<file path="src/rtl/ps2_event_rx.sv">
// PS/2 keyboard receiver: synchronises and deglitches the raw bus, decodes 11-bit frames,
// folds E0/F0 prefixes into flags and queues key events in a first-word-fall-through FIFO.
module ps2_event_rx #(
  parameter int FIFO_DEPTH  = 16,
  parameter int FILTER_LEN  = 8,
  parameter int TIMEOUT_CYC = 100000,
  parameter int ERR_W       = 8
) (
  input  logic                          CLOCK_50,
  input  logic                          reset_n,
  input  logic                          PS2_CLK,
  input  logic                          PS2_DAT,
  output logic [7:0]                    ev_data,
  output logic                          ev_ext,
  output logic                          ev_brk,
  output logic                          ev_valid,
  input  logic                          ev_ready,
  output logic [$clog2(FIFO_DEPTH):0]   fifo_level,
  output logic                          overflow,
  input  logic                          ovf_clr,
  output logic [ERR_W-1:0]              err_cnt,
  output logic [2:0]                    err_code
);

  localparam int AW   = $clog2(FIFO_DEPTH);
  localparam int FC_W = $clog2(FILTER_LEN + 1);
  localparam int TO_W = $clog2(TIMEOUT_CYC + 1);

  localparam logic [7:0] CODE_EXT = 8'hE0;
  localparam logic [7:0] CODE_BRK = 8'hF0;

  typedef enum logic [1:0] {
    S_IDLE,
    S_DATA,
    S_PARITY,
    S_STOP
  } state_e;

  typedef enum logic [2:0] {
    ERR_NONE    = 3'b000,
    ERR_START   = 3'b001,
    ERR_PARITY  = 3'b010,
    ERR_STOP    = 3'b011,
    ERR_TIMEOUT = 3'b100
  } err_e;

  typedef struct packed {
    logic       ext;
    logic       brk;
    logic [7:0] code;
  } event_t;

  // ---------------------------------------------------------------------------
  // Synchroniser and glitch filter; bit 0 carries PS2_CLK, bit 1 carries PS2_DAT.
  // ---------------------------------------------------------------------------
  logic [1:0]            sync1_q, sync2_q;
  logic [1:0]            filt_q, filt_d;
  logic [1:0][FC_W-1:0]  fcnt_q, fcnt_d;
  logic                  clk_prev_q;
  logic                  strobe;
  logic                  bit_val;

  always_ff @(posedge CLOCK_50 or negedge reset_n) begin
    if (!reset_n) begin
      sync1_q    <= '1;
      sync2_q    <= '1;
      filt_q     <= '1;
      fcnt_q     <= '0;
      clk_prev_q <= 1'b1;
    end else begin
      // NOTE: every register here updates with <= so all flops sample pre-edge values together.
      sync1_q    <= {PS2_DAT, PS2_CLK};
      sync2_q    <= sync1_q;
      filt_q     <= filt_d;
      fcnt_q     <= fcnt_d;
      clk_prev_q <= filt_q[0];
    end
  end

  always_comb begin
    // NOTE: defaults first so no path through this block leaves a variable unassigned (no latches).
    filt_d = filt_q;
    fcnt_d = fcnt_q;
    for (int i = 0; i < 2; i++) begin
      if (sync2_q[i] == filt_q[i]) begin
        fcnt_d[i] = '0;
      end else if (fcnt_q[i] == FC_W'(FILTER_LEN - 1)) begin
        filt_d[i] = sync2_q[i];
        fcnt_d[i] = '0;
      end else begin
        fcnt_d[i] = fcnt_q[i] + 1'b1;
      end
    end
  end

  assign strobe  = clk_prev_q & ~filt_q[0];
  assign bit_val = filt_q[1];

  // ---------------------------------------------------------------------------
  // Frame decoder
  // ---------------------------------------------------------------------------
  state_e              state_q, state_d;
  logic [2:0]          idx_q, idx_d;
  logic [7:0]          shift_q, shift_d;
  logic                par_q, par_d;
  logic [TO_W-1:0]     to_cnt_q, to_cnt_d;
  logic                ext_pend_q, ext_pend_d;
  logic                brk_pend_q, brk_pend_d;
  logic [ERR_W-1:0]    err_cnt_q, err_cnt_d;
  err_e                err_code_q, err_code_d;
  logic                push_q, push_d;
  event_t              push_ev_q, push_ev_d;
  logic                err_now;
  err_e                err_val;
  logic                timeout;

  always_ff @(posedge CLOCK_50 or negedge reset_n) begin
    if (!reset_n) begin
      state_q    <= S_IDLE;
      idx_q      <= '0;
      shift_q    <= '0;
      par_q      <= 1'b0;
      to_cnt_q   <= '0;
      ext_pend_q <= 1'b0;
      brk_pend_q <= 1'b0;
      err_cnt_q  <= '0;
      err_code_q <= ERR_NONE;
      push_q     <= 1'b0;
      push_ev_q  <= '0;
    end else begin
      state_q    <= state_d;
      idx_q      <= idx_d;
      shift_q    <= shift_d;
      par_q      <= par_d;
      to_cnt_q   <= to_cnt_d;
      ext_pend_q <= ext_pend_d;
      brk_pend_q <= brk_pend_d;
      err_cnt_q  <= err_cnt_d;
      err_code_q <= err_code_d;
      push_q     <= push_d;
      push_ev_q  <= push_ev_d;
    end
  end

  // The watchdog counts cycles since the last strobe; it never fires in a strobe cycle.
  assign timeout = (state_q != S_IDLE) && !strobe &&
                   (to_cnt_q == TO_W'(TIMEOUT_CYC - 1));

  always_comb begin
    state_d    = state_q;
    idx_d      = idx_q;
    shift_d    = shift_q;
    par_d      = par_q;
    ext_pend_d = ext_pend_q;
    brk_pend_d = brk_pend_q;
    err_cnt_d  = err_cnt_q;
    err_code_d = err_code_q;
    push_d     = 1'b0;
    push_ev_d  = push_ev_q;
    err_now    = 1'b0;
    err_val    = ERR_NONE;

    if ((state_q == S_IDLE) || strobe) begin
      to_cnt_d = '0;
    end else begin
      to_cnt_d = to_cnt_q + 1'b1;
    end

    unique case (state_q)
      S_IDLE: begin
        if (strobe) begin
          if (!bit_val) begin
            state_d = S_DATA;
            idx_d   = '0;
          end else begin
            err_now = 1'b1;
            err_val = ERR_START;
          end
        end
      end
      S_DATA: begin
        if (strobe) begin
          shift_d = {bit_val, shift_q[7:1]};
          if (idx_q == 3'd7) begin
            state_d = S_PARITY;
          end else begin
            idx_d = idx_q + 1'b1;
          end
        end
      end
      S_PARITY: begin
        if (strobe) begin
          par_d   = bit_val;
          state_d = S_STOP;
        end
      end
      S_STOP: begin
        if (strobe) begin
          state_d = S_IDLE;
          // Parity is judged first so a frame with both faults reports a parity error.
          if (!(^{shift_q, par_q})) begin
            err_now = 1'b1;
            err_val = ERR_PARITY;
          end else if (!bit_val) begin
            err_now = 1'b1;
            err_val = ERR_STOP;
          end else if (shift_q == CODE_EXT) begin
            ext_pend_d = 1'b1;
          end else if (shift_q == CODE_BRK) begin
            brk_pend_d = 1'b1;
          end else begin
            push_d     = 1'b1;
            push_ev_d  = '{ext: ext_pend_q, brk: brk_pend_q, code: shift_q};
            ext_pend_d = 1'b0;
            brk_pend_d = 1'b0;
          end
        end
      end
      default: state_d = S_IDLE;
    endcase

    if (timeout) begin
      state_d = S_IDLE;
      err_now = 1'b1;
      err_val = ERR_TIMEOUT;
    end

    if (err_now) begin
      err_code_d = err_val;
      if (err_cnt_q != '1) begin
        err_cnt_d = err_cnt_q + 1'b1;
      end
      ext_pend_d = 1'b0;
      brk_pend_d = 1'b0;
    end
  end

  // ---------------------------------------------------------------------------
  // Event FIFO (first-word fall-through)
  // ---------------------------------------------------------------------------
  event_t           mem_q [FIFO_DEPTH];
  logic [AW-1:0]    wr_ptr_q, rd_ptr_q;
  logic [AW:0]      count_q;
  logic             overflow_q;
  logic             full;
  logic             pop;
  logic             do_push;
  logic             ovf_set;
  event_t           head;

  assign full     = (count_q == (AW + 1)'(FIFO_DEPTH));
  assign ev_valid = (count_q != '0);
  assign pop      = ev_valid & ev_ready;
  assign do_push  = push_q & (~full | pop);
  assign ovf_set  = push_q & full & ~pop;

  // NOTE: storage has no reset; an empty FIFO masks it, so only pointers and count need one.
  always_ff @(posedge CLOCK_50) begin
    if (do_push) begin
      mem_q[wr_ptr_q] <= push_ev_q;
    end
  end

  always_ff @(posedge CLOCK_50 or negedge reset_n) begin
    if (!reset_n) begin
      wr_ptr_q   <= '0;
      rd_ptr_q   <= '0;
      count_q    <= '0;
      overflow_q <= 1'b0;
    end else begin
      if (do_push) begin
        wr_ptr_q <= wr_ptr_q + 1'b1;
      end
      if (pop) begin
        rd_ptr_q <= rd_ptr_q + 1'b1;
      end
      if (do_push && !pop) begin
        count_q <= count_q + 1'b1;
      end else if (pop && !do_push) begin
        count_q <= count_q - 1'b1;
      end
      // A new drop outranks a clear in the same cycle.
      if (ovf_set) begin
        overflow_q <= 1'b1;
      end else if (ovf_clr) begin
        overflow_q <= 1'b0;
      end
    end
  end

  assign head                      = mem_q[rd_ptr_q];
  assign {ev_ext, ev_brk, ev_data} = ev_valid ? head : '0;
  assign fifo_level                = count_q;
  assign overflow                  = overflow_q;
  assign err_cnt                   = err_cnt_q;
  assign err_code                  = err_code_q;

endmodule

</file>
<file path="config.mk">
export PLATFORM = ihp-sg13g2
export DESIGN_NAME = ps2_event_rx
export DESIGN_NICKNAME = d
export VERILOG_FILES = /design/src/rtl/ps2_event_rx.sv
export SDC_FILE = /design/constraint.sdc
export NUM_CORES = 1
export LEC_CHECK = 0
export BUFFER_PORTS_ARGS = -buffer_cell sg13g2_buf_1
export CAP_MARGIN = 20
export CORE_AREA = 20 20 268 271
export CTS_BUF_LIST = sg13g2_buf_8
export DETAILED_ROUTE_END_ITERATION = 16
export DIE_AREA = 0 0 288 291
export MAX_ROUTING_LAYER = Metal4
export PLACE_DENSITY_LB_ADDON = 0.12
export SETUP_SLACK_MARGIN = 0.15
export SYNTH_ARGS = -nofsm -noshare
export SYNTH_HDL_FRONTEND = slang
export SYNTH_SLANG_ARGS = --single-unit
</file>
<file path="constraint.sdc">
create_clock -name CLOCK_50 -period 3.15 [get_ports CLOCK_50]
set_clock_uncertainty 0.2 [all_clocks]
set_input_delay 0.63 -clock CLOCK_50 [delete_from_list [all_inputs] [get_ports CLOCK_50]]
set_output_delay 0.63 -clock CLOCK_50 [all_outputs]
set_load 0.03 [all_outputs]
</file>
==> impl_metrics.yaml, run 1 <==
drt:
  drtIter0Drc: 265
  drc: 0
  routed_via_density: 6.046
  vias: 6451
  dr.pass1.iters: 4
  postRouteAntennaNets: 0
  routedWlPerCell_microns: 31.45
  wl_mm: 33.56
sta:
  finalCriticalPeriod_ns: 2.678
  hold_viol: 0
  final_max_slew_viol_count: 0
  relSlewSlack_pct: 74.96
  final.period_utilization_pct: 85.01
  rsz0062_at_grt: "no"
  finalSetupViolCount: 0
  worst_slack_ns: 0.4723
  drv_fanout: 0
  worst_pin_slew_ns: 0.6278
  clock.fmax_mhz: 373.5
  setup_tns_ns: 0
min_path:
  hold_path_end: "clk_prev_q"
  min_from: "filt_q[0]"
  hold_path_class: "reg2reg"
  whs_path_depth: 0
cts:
  path_clk_slew_ns: 0.03
  htree_levels: 3
  cts-root-buf: "buf_8"
  cts-buffers-inserted: 40
  clock_latency_ns: 0.28
  cts.sinks: 244
  cts_buffer_depth: 3
  ctsResizeCount: 0
  cts_tree: "built"
worst_setup_path:
  path_class: "reg2out"
  rrSetupSlack_ns: 1.12
  cp_slowest_cell: "buf_1"
  crit_path_end_kind: "primary output"
  rr_endpoint: "push_ev_q[6]"
  start_kind: "flop"
  r2r_start: "shift_q[3]"
  crit_fanout: 8
  crit_chain: "buf_2 -> buf_1 -> mux4_1 -> mux4_1 -> and2_1 -> buf_1"
  slowest_delay_ns: 0.40
  cp_data_required_time_ns: 2.32
  crit_start: "rd_ptr_q[0]"
  critical_path_arrival_ns: 1.85
  r2r_cells: 7
global_routing:
  grt_start_max_net_pins: 9
  grtUsageTotal_pct: 7.428
  grt_pass1_vias: 7308
  grt_pass1_wl_mm: 52.01
  grt.overflow.total: 0
  antenna_found_initial: 0
floorplan:
  nWellTaps: 0
  coreArea_sq_um: 60860
  io_pins: 34
  die_y_microns: 291
  rows: 65
  die_w_microns: 288
  dieArea_sq_um: 83810
  initial_core_util_pct: 33.83
cells_and_area:
  num-fill-cells: 3699
  final_nets: 1073
  drive_gt1_share_pct: 5.436
  antenna_cells: 0
  area_growth_pct: 10.81
logic_synthesis:
  synth_area_sq_um: 20590
  synthFlopType: "dfrbpq_1"
  synth_cells: 829
  yosys_warnings: 1
  ys_seq_area_share_pct: 58.06
  synth.avg_cell_area_sq_um: 24.83
  yosys_register_bits: 244
  synth.distinct_cells: 36
place:
  pre_cts_ws_ns: 0.7204
  io_buffers: 33
  place.gp.congestion: 0.5939
  hpwlAfterDp_mm: 25.00
flow_run:
  drv_cap: 0
pwr:
  p_leak_nw: 2491
  p_per_area_nw_per_um2: 329.0
  p_total_mw: 7.506
  vdd_drop_max_uv: 2815
status:
  status: "finished clean"
==> cell type report <==
class / count / area (sq um) / share of cell area, %
tie cells: 160 / 1161 / 5.090
inverters: 21 / 114.3 / 0.5010
flip-flops and latches: 244 / 11950 / 52.39
repair buffers: 110 / 843.7 / 3.698
multi-input cells: 490 / 7764 / 34.03
clock inverters: 1 / 10.89 / 0.04772
clock buffers: 41 / 967.1 / 4.239
==> state kept, by name, indices dropped and copies added, names as in the netlist, 5 cells and up <==
signal,flops
mem_q,160
to_cnt_q,17
push_ev_q,10
err_cnt,8
fcnt_q,8
shift_q,8
fifo_level,5
==> report_power, final <==
group,internal [mW],total [mW],switching [mW]
sequential,4.38,4.49,0.111
clock,0.964,1.75,0.780
combinational,0.800,1.27,0.472
total,6.14,7.51,1.36
==> per-stage QoR <==
stage          hold slack (ns)  util [%]  cells  area (sq um)
2_1_floorplan         -0.01642         -    988         21740
3_3_place_gp          -0.01530     35.83   1023         21800
3_5_place_dp          -0.01312     35.83   1023         21800
4_1_cts                0.05841     37.49   1067         22810
5_1_grt                0.07173     37.49   1067         22810
6_report               0.05537     37.49   1067         22810
==> metal layers <==
| metal | track usage [%] | vias to the layer above | routed length, microns |
|---|---|---|---|
| Metal3 | 9.400 | 41 | 16150 |
| Metal5 | - | - | 0 |
| Metal4 | 0 | 0 | 291 |
| Metal1 | - | 3482 | - |
| Metal2 | 12.31 | 2928 | 17120 |
==> worst max path at each step <==
stage                     endpoint  slack, ns  depth (start not counted)
final                       ev_brk       0.47                          6
after global routing        ev_brk       0.31                          6
after CTS                   ev_brk       0.40                          6
after detailed placement    ev_brk       0.72                          6
after global placement      ev_brk       0.75                          6
after floorplan             ev_brk       1.05                          5
==> synth_stat cells (all sizes together) (6+ instances only) <==
cell type    n  area [sq um]
dfrbpq     244         11950
mux2       177          3211
buf         73         749.3
nor2        53         399.2
mux4        50          1905
nand2       38         283.0
xnor2       28         406.4
inv         21         114.3
and2        20         181.4
o21ai       18         163.3
nand3       15         136.1
xor2        15         217.7
a21oi        9         81.65
nor2b        9         85.28
nand2b       8         78.02
a21o         6         76.20
a221oi       6         87.09
nor3         6         54.43
==> kinds of logic (layout without fill, tap and decap cells) <==
| group | Yosys count | count (layout) | synth area share [%] |
|---|---|---|---|
| flops | 244 | 244 | 58.06 |
| mux | 227 | 227 | 24.85 |
| simple gates | 176 | 176 | 7.579 |
| buf+inv | 94 | 173 | 4.195 |
| compound gates | 44 | 44 | 2.246 |
| xor+xnor | 43 | 43 | 3.032 |
| other cells | 1 | 160 | 0.03525 |
==> critical path: cells and delay by family (launching register included) <==
| kind | cells | cell delay (ns) |
|---|---|---|
| simple gates | 1 | 0.08 |
| flops | 1 | 0.20 |
| buf+inv | 3 | 0.72 |
| mux | 2 | 0.57 |
==> what timing repair did <==
item	in CTS	in global routing
hold buffers	2	0
endpoints found under the hold margin	2	0
setup buffers	0	0
==> cells in the final DEF (no fill, tap or decap), drive strengths merged <==
cell	Yosys	routed
xor2	15	15
a21oi	9	9
and4	4	4
nor2	53	53
mux2	177	177
nand2	38	38
inv	21	22
and3	5	5
and2	20	20
buf	73	149
nand2b	8	8
xnor2	28	28
or2	1	1
a221oi	6	6
dfrbpq	244	244
a22oi	5	5
nor3	6	6
dlygate4sd3	0	2
a21o	6	6
or4	1	1
nand4	5	5
nand3b	5	5
or3	2	2
nand3	15	15
tiehi	1	160
nor2b	9	9
o21ai	18	18
nor4	4	4
mux4	50	50
(Power assumes the default switching activity.)
==> inputs of run 2 (changes only) <==
- CELL_PAD_IN_SITES_DETAIL_PLACEMENT: not set -> 1
- CELL_PAD_IN_SITES_GLOBAL_PLACEMENT: not set -> 2
- CORE_AREA: 20 20 268 271 -> 20 20 254 257
- DIE_AREA: 0 0 288 291 -> 0 0 274 277
==> run 2 against run 1 <==
Via count rose by 0.25%; critical path depth did not move; sequential share of layout area fell by 0.091 points; die area fell by 9.4%; worst hold slack got worse by 0.053 ns; critical endpoint is now ev_data[6]; largest power group unchanged; highest routed layer unchanged.
==> impl_metrics.yaml, run 2 (synthesis results as in run 1) <==
worst_setup_path:
  crit_path_end_kind: "primary output"
  crit_start: "rd_ptr_q[0]"
  start_kind: "flop"
  path_class: "reg2out"
  cp_data_required_time_ns: 2.32
  critical_path_arrival_ns: 1.83
  r2r_start: "fifo_level[0]"
  crit_fanout: 8
min_path:
  hold_path_class: "reg2reg"
  min_from: "sync1_q[0]"
pwr:
  vdd_drop_max_uv: 5371
  p_per_area_nw_per_um2: 332.3
  p_leak_nw: 1979
cts:
  cts_tree: "built"
  htree_levels: 3
  cts-root-buf: "buf_8"
  cts.sinks: 244
  ctsResizeCount: 0
  cts_setup_buffers: 0
  cts-buffers-inserted: 40
  cts_buffer_depth: 3
  clock_latency_ns: 0.28
  path_clk_slew_ns: 0.03
sta:
  hold_viol: 0
  rsz0062_at_grt: "no"
  finalSetupViolCount: 0
  setup_tns_ns: 0
  final.period_utilization_pct: 84.29
  relSlewSlack_pct: 72.01
  worst_pin_slew_ns: 0.7019
  finalCriticalPeriod_ns: 2.655
  drv_fanout: 0
  final_max_slew_viol_count: 0
  clock.fmax_mhz: 376.6
drt:
  routedWlPerCell_microns: 33.57
  postRouteAntennaNets: 0
  dr.pass1.iters: 4
  drtIter0Drc: 204
  drc: 0
  routed_via_density: 6.050
  wl_mm: 35.89
  vias: 6467
global_routing:
  grt_start_max_net_pins: 9
  grt.overflow.total: 0
  grt_pass1_vias: 7327
  grtUsageTotal_pct: 8.739
  antenna_found_initial: 0
  grt_pass1_wl_mm: 54.79
floorplan:
  dieArea_sq_um: 75900
  rows: 61
  coreArea_sq_um: 53900
  nWellTaps: 0
  die_w_microns: 274
  die_y_microns: 277
  io_pins: 34
  initial_core_util_pct: 38.20
cells_and_area:
  layout_commonest_cell: "dfrbpq_1"
  final_cell_mix: "dfrbpq_1 (244), mux2_1 (177), tiehi (160)"
  antenna_cells: 0
  final_nets: 1074
  drive_gt1_share_pct: 6.080
  design_area_sq_um: 22850
  reg_top3: "mem_q (160), to_cnt_q (17), push_ev_q (10)"
  area_growth_pct: 11.01
  largest_register_ffs: 160
  regMostFlops: "mem_q"
status:
  status: "finished clean"
place:
  place.gp.congestion: 0.5880
  hpwlAfterDp_mm: 25.84
  place_area_sq_um: 21840
  io_buffers: 33
flow_run:
  drv_cap: 0
run 2: cell types whose count changed in the layout (fill, tap and decap cells not counted), sizes merged:
cell / previous run / this run
buf: 149 / 152
dlygate4sd3: 2 / 1
run 2: final timing paths:
path | to | slack (ns) | cells past startpoint
worst min-delay path | sync2_q[0] | 0.002 | 0
min in group asynchronous | err_cnt[4] | 0.51 | 1
worst max register to register | mem_q[15][5] | 1.05 | 7
worst max-delay path | ev_data[6] | 0.49 | 6
max in group asynchronous | fifo_level[2] | 1.56 | 4
worst min register to register | sync2_q[0] | 0.002 | 0
run 2: metal layers:
| layer | global-route usage [%] | routed length (microns) |
|---|---|---|
| Metal2 | 15.94 | 20280 |
| Metal3 | 9.931 | 15500 |
| Metal5 | - | 0 |
| Metal4 | 0 | 102 |
run 2: repair_timing:
action | 4_1_cts | 5_1_grt
hold buffers | 1 | 0
endpoints found under the setup margin | 0 | 0
endpoints found under the hold margin | 1 | 0
run 2: layout make-up:
cell class | count | area [sq um]
clock buffer | 42 | 990.7
timing repair buffer | 111 | 865.5
clock inverter | 1 | 5.443
multi-input combinational | 490 | 7764
sequential | 244 | 11950
tie | 160 | 1161
fill | 3392 | 31050
inverter | 21 | 114.3
run 2: critical path: stages (launching register included):
cell and delay, ns:
dfrbpq_1 0.41, buf_8 0.19, buf_2 0.20, mux4_1 0.30, mux4_1 0.20, and2_1 0.10, buf_1 0.14
run 2: report_power, final:
part / internal, mW / switching, mW
sequential: 4.38 / 0.150
combinational: 0.810 / 0.467
clock: 0.985 / 0.805
total: 6.17 / 1.42
run 2: per-stage QoR:
| stage | cells | util, % | total power, mW | hold WS, ns | setup slack [ns] |
|---|---|---|---|---|---|
| after floorplan | 988 | - | 5.609 | -0.01642 | 1.053 |
| after global placement | 1025 | 40.52 | 5.867 | -0.01579 | 0.7131 |
| after detailed placement | 1025 | 40.52 | 5.863 | -0.01452 | 0.6840 |
| after CTS | 1069 | 42.40 | 7.655 | 0.006274 | 0.4103 |
| after global routing | 1069 | 42.40 | 7.852 | 0.007233 | 0.3183 |
| final | 1069 | 42.40 | 7.594 | 0.002109 | 0.4948 |
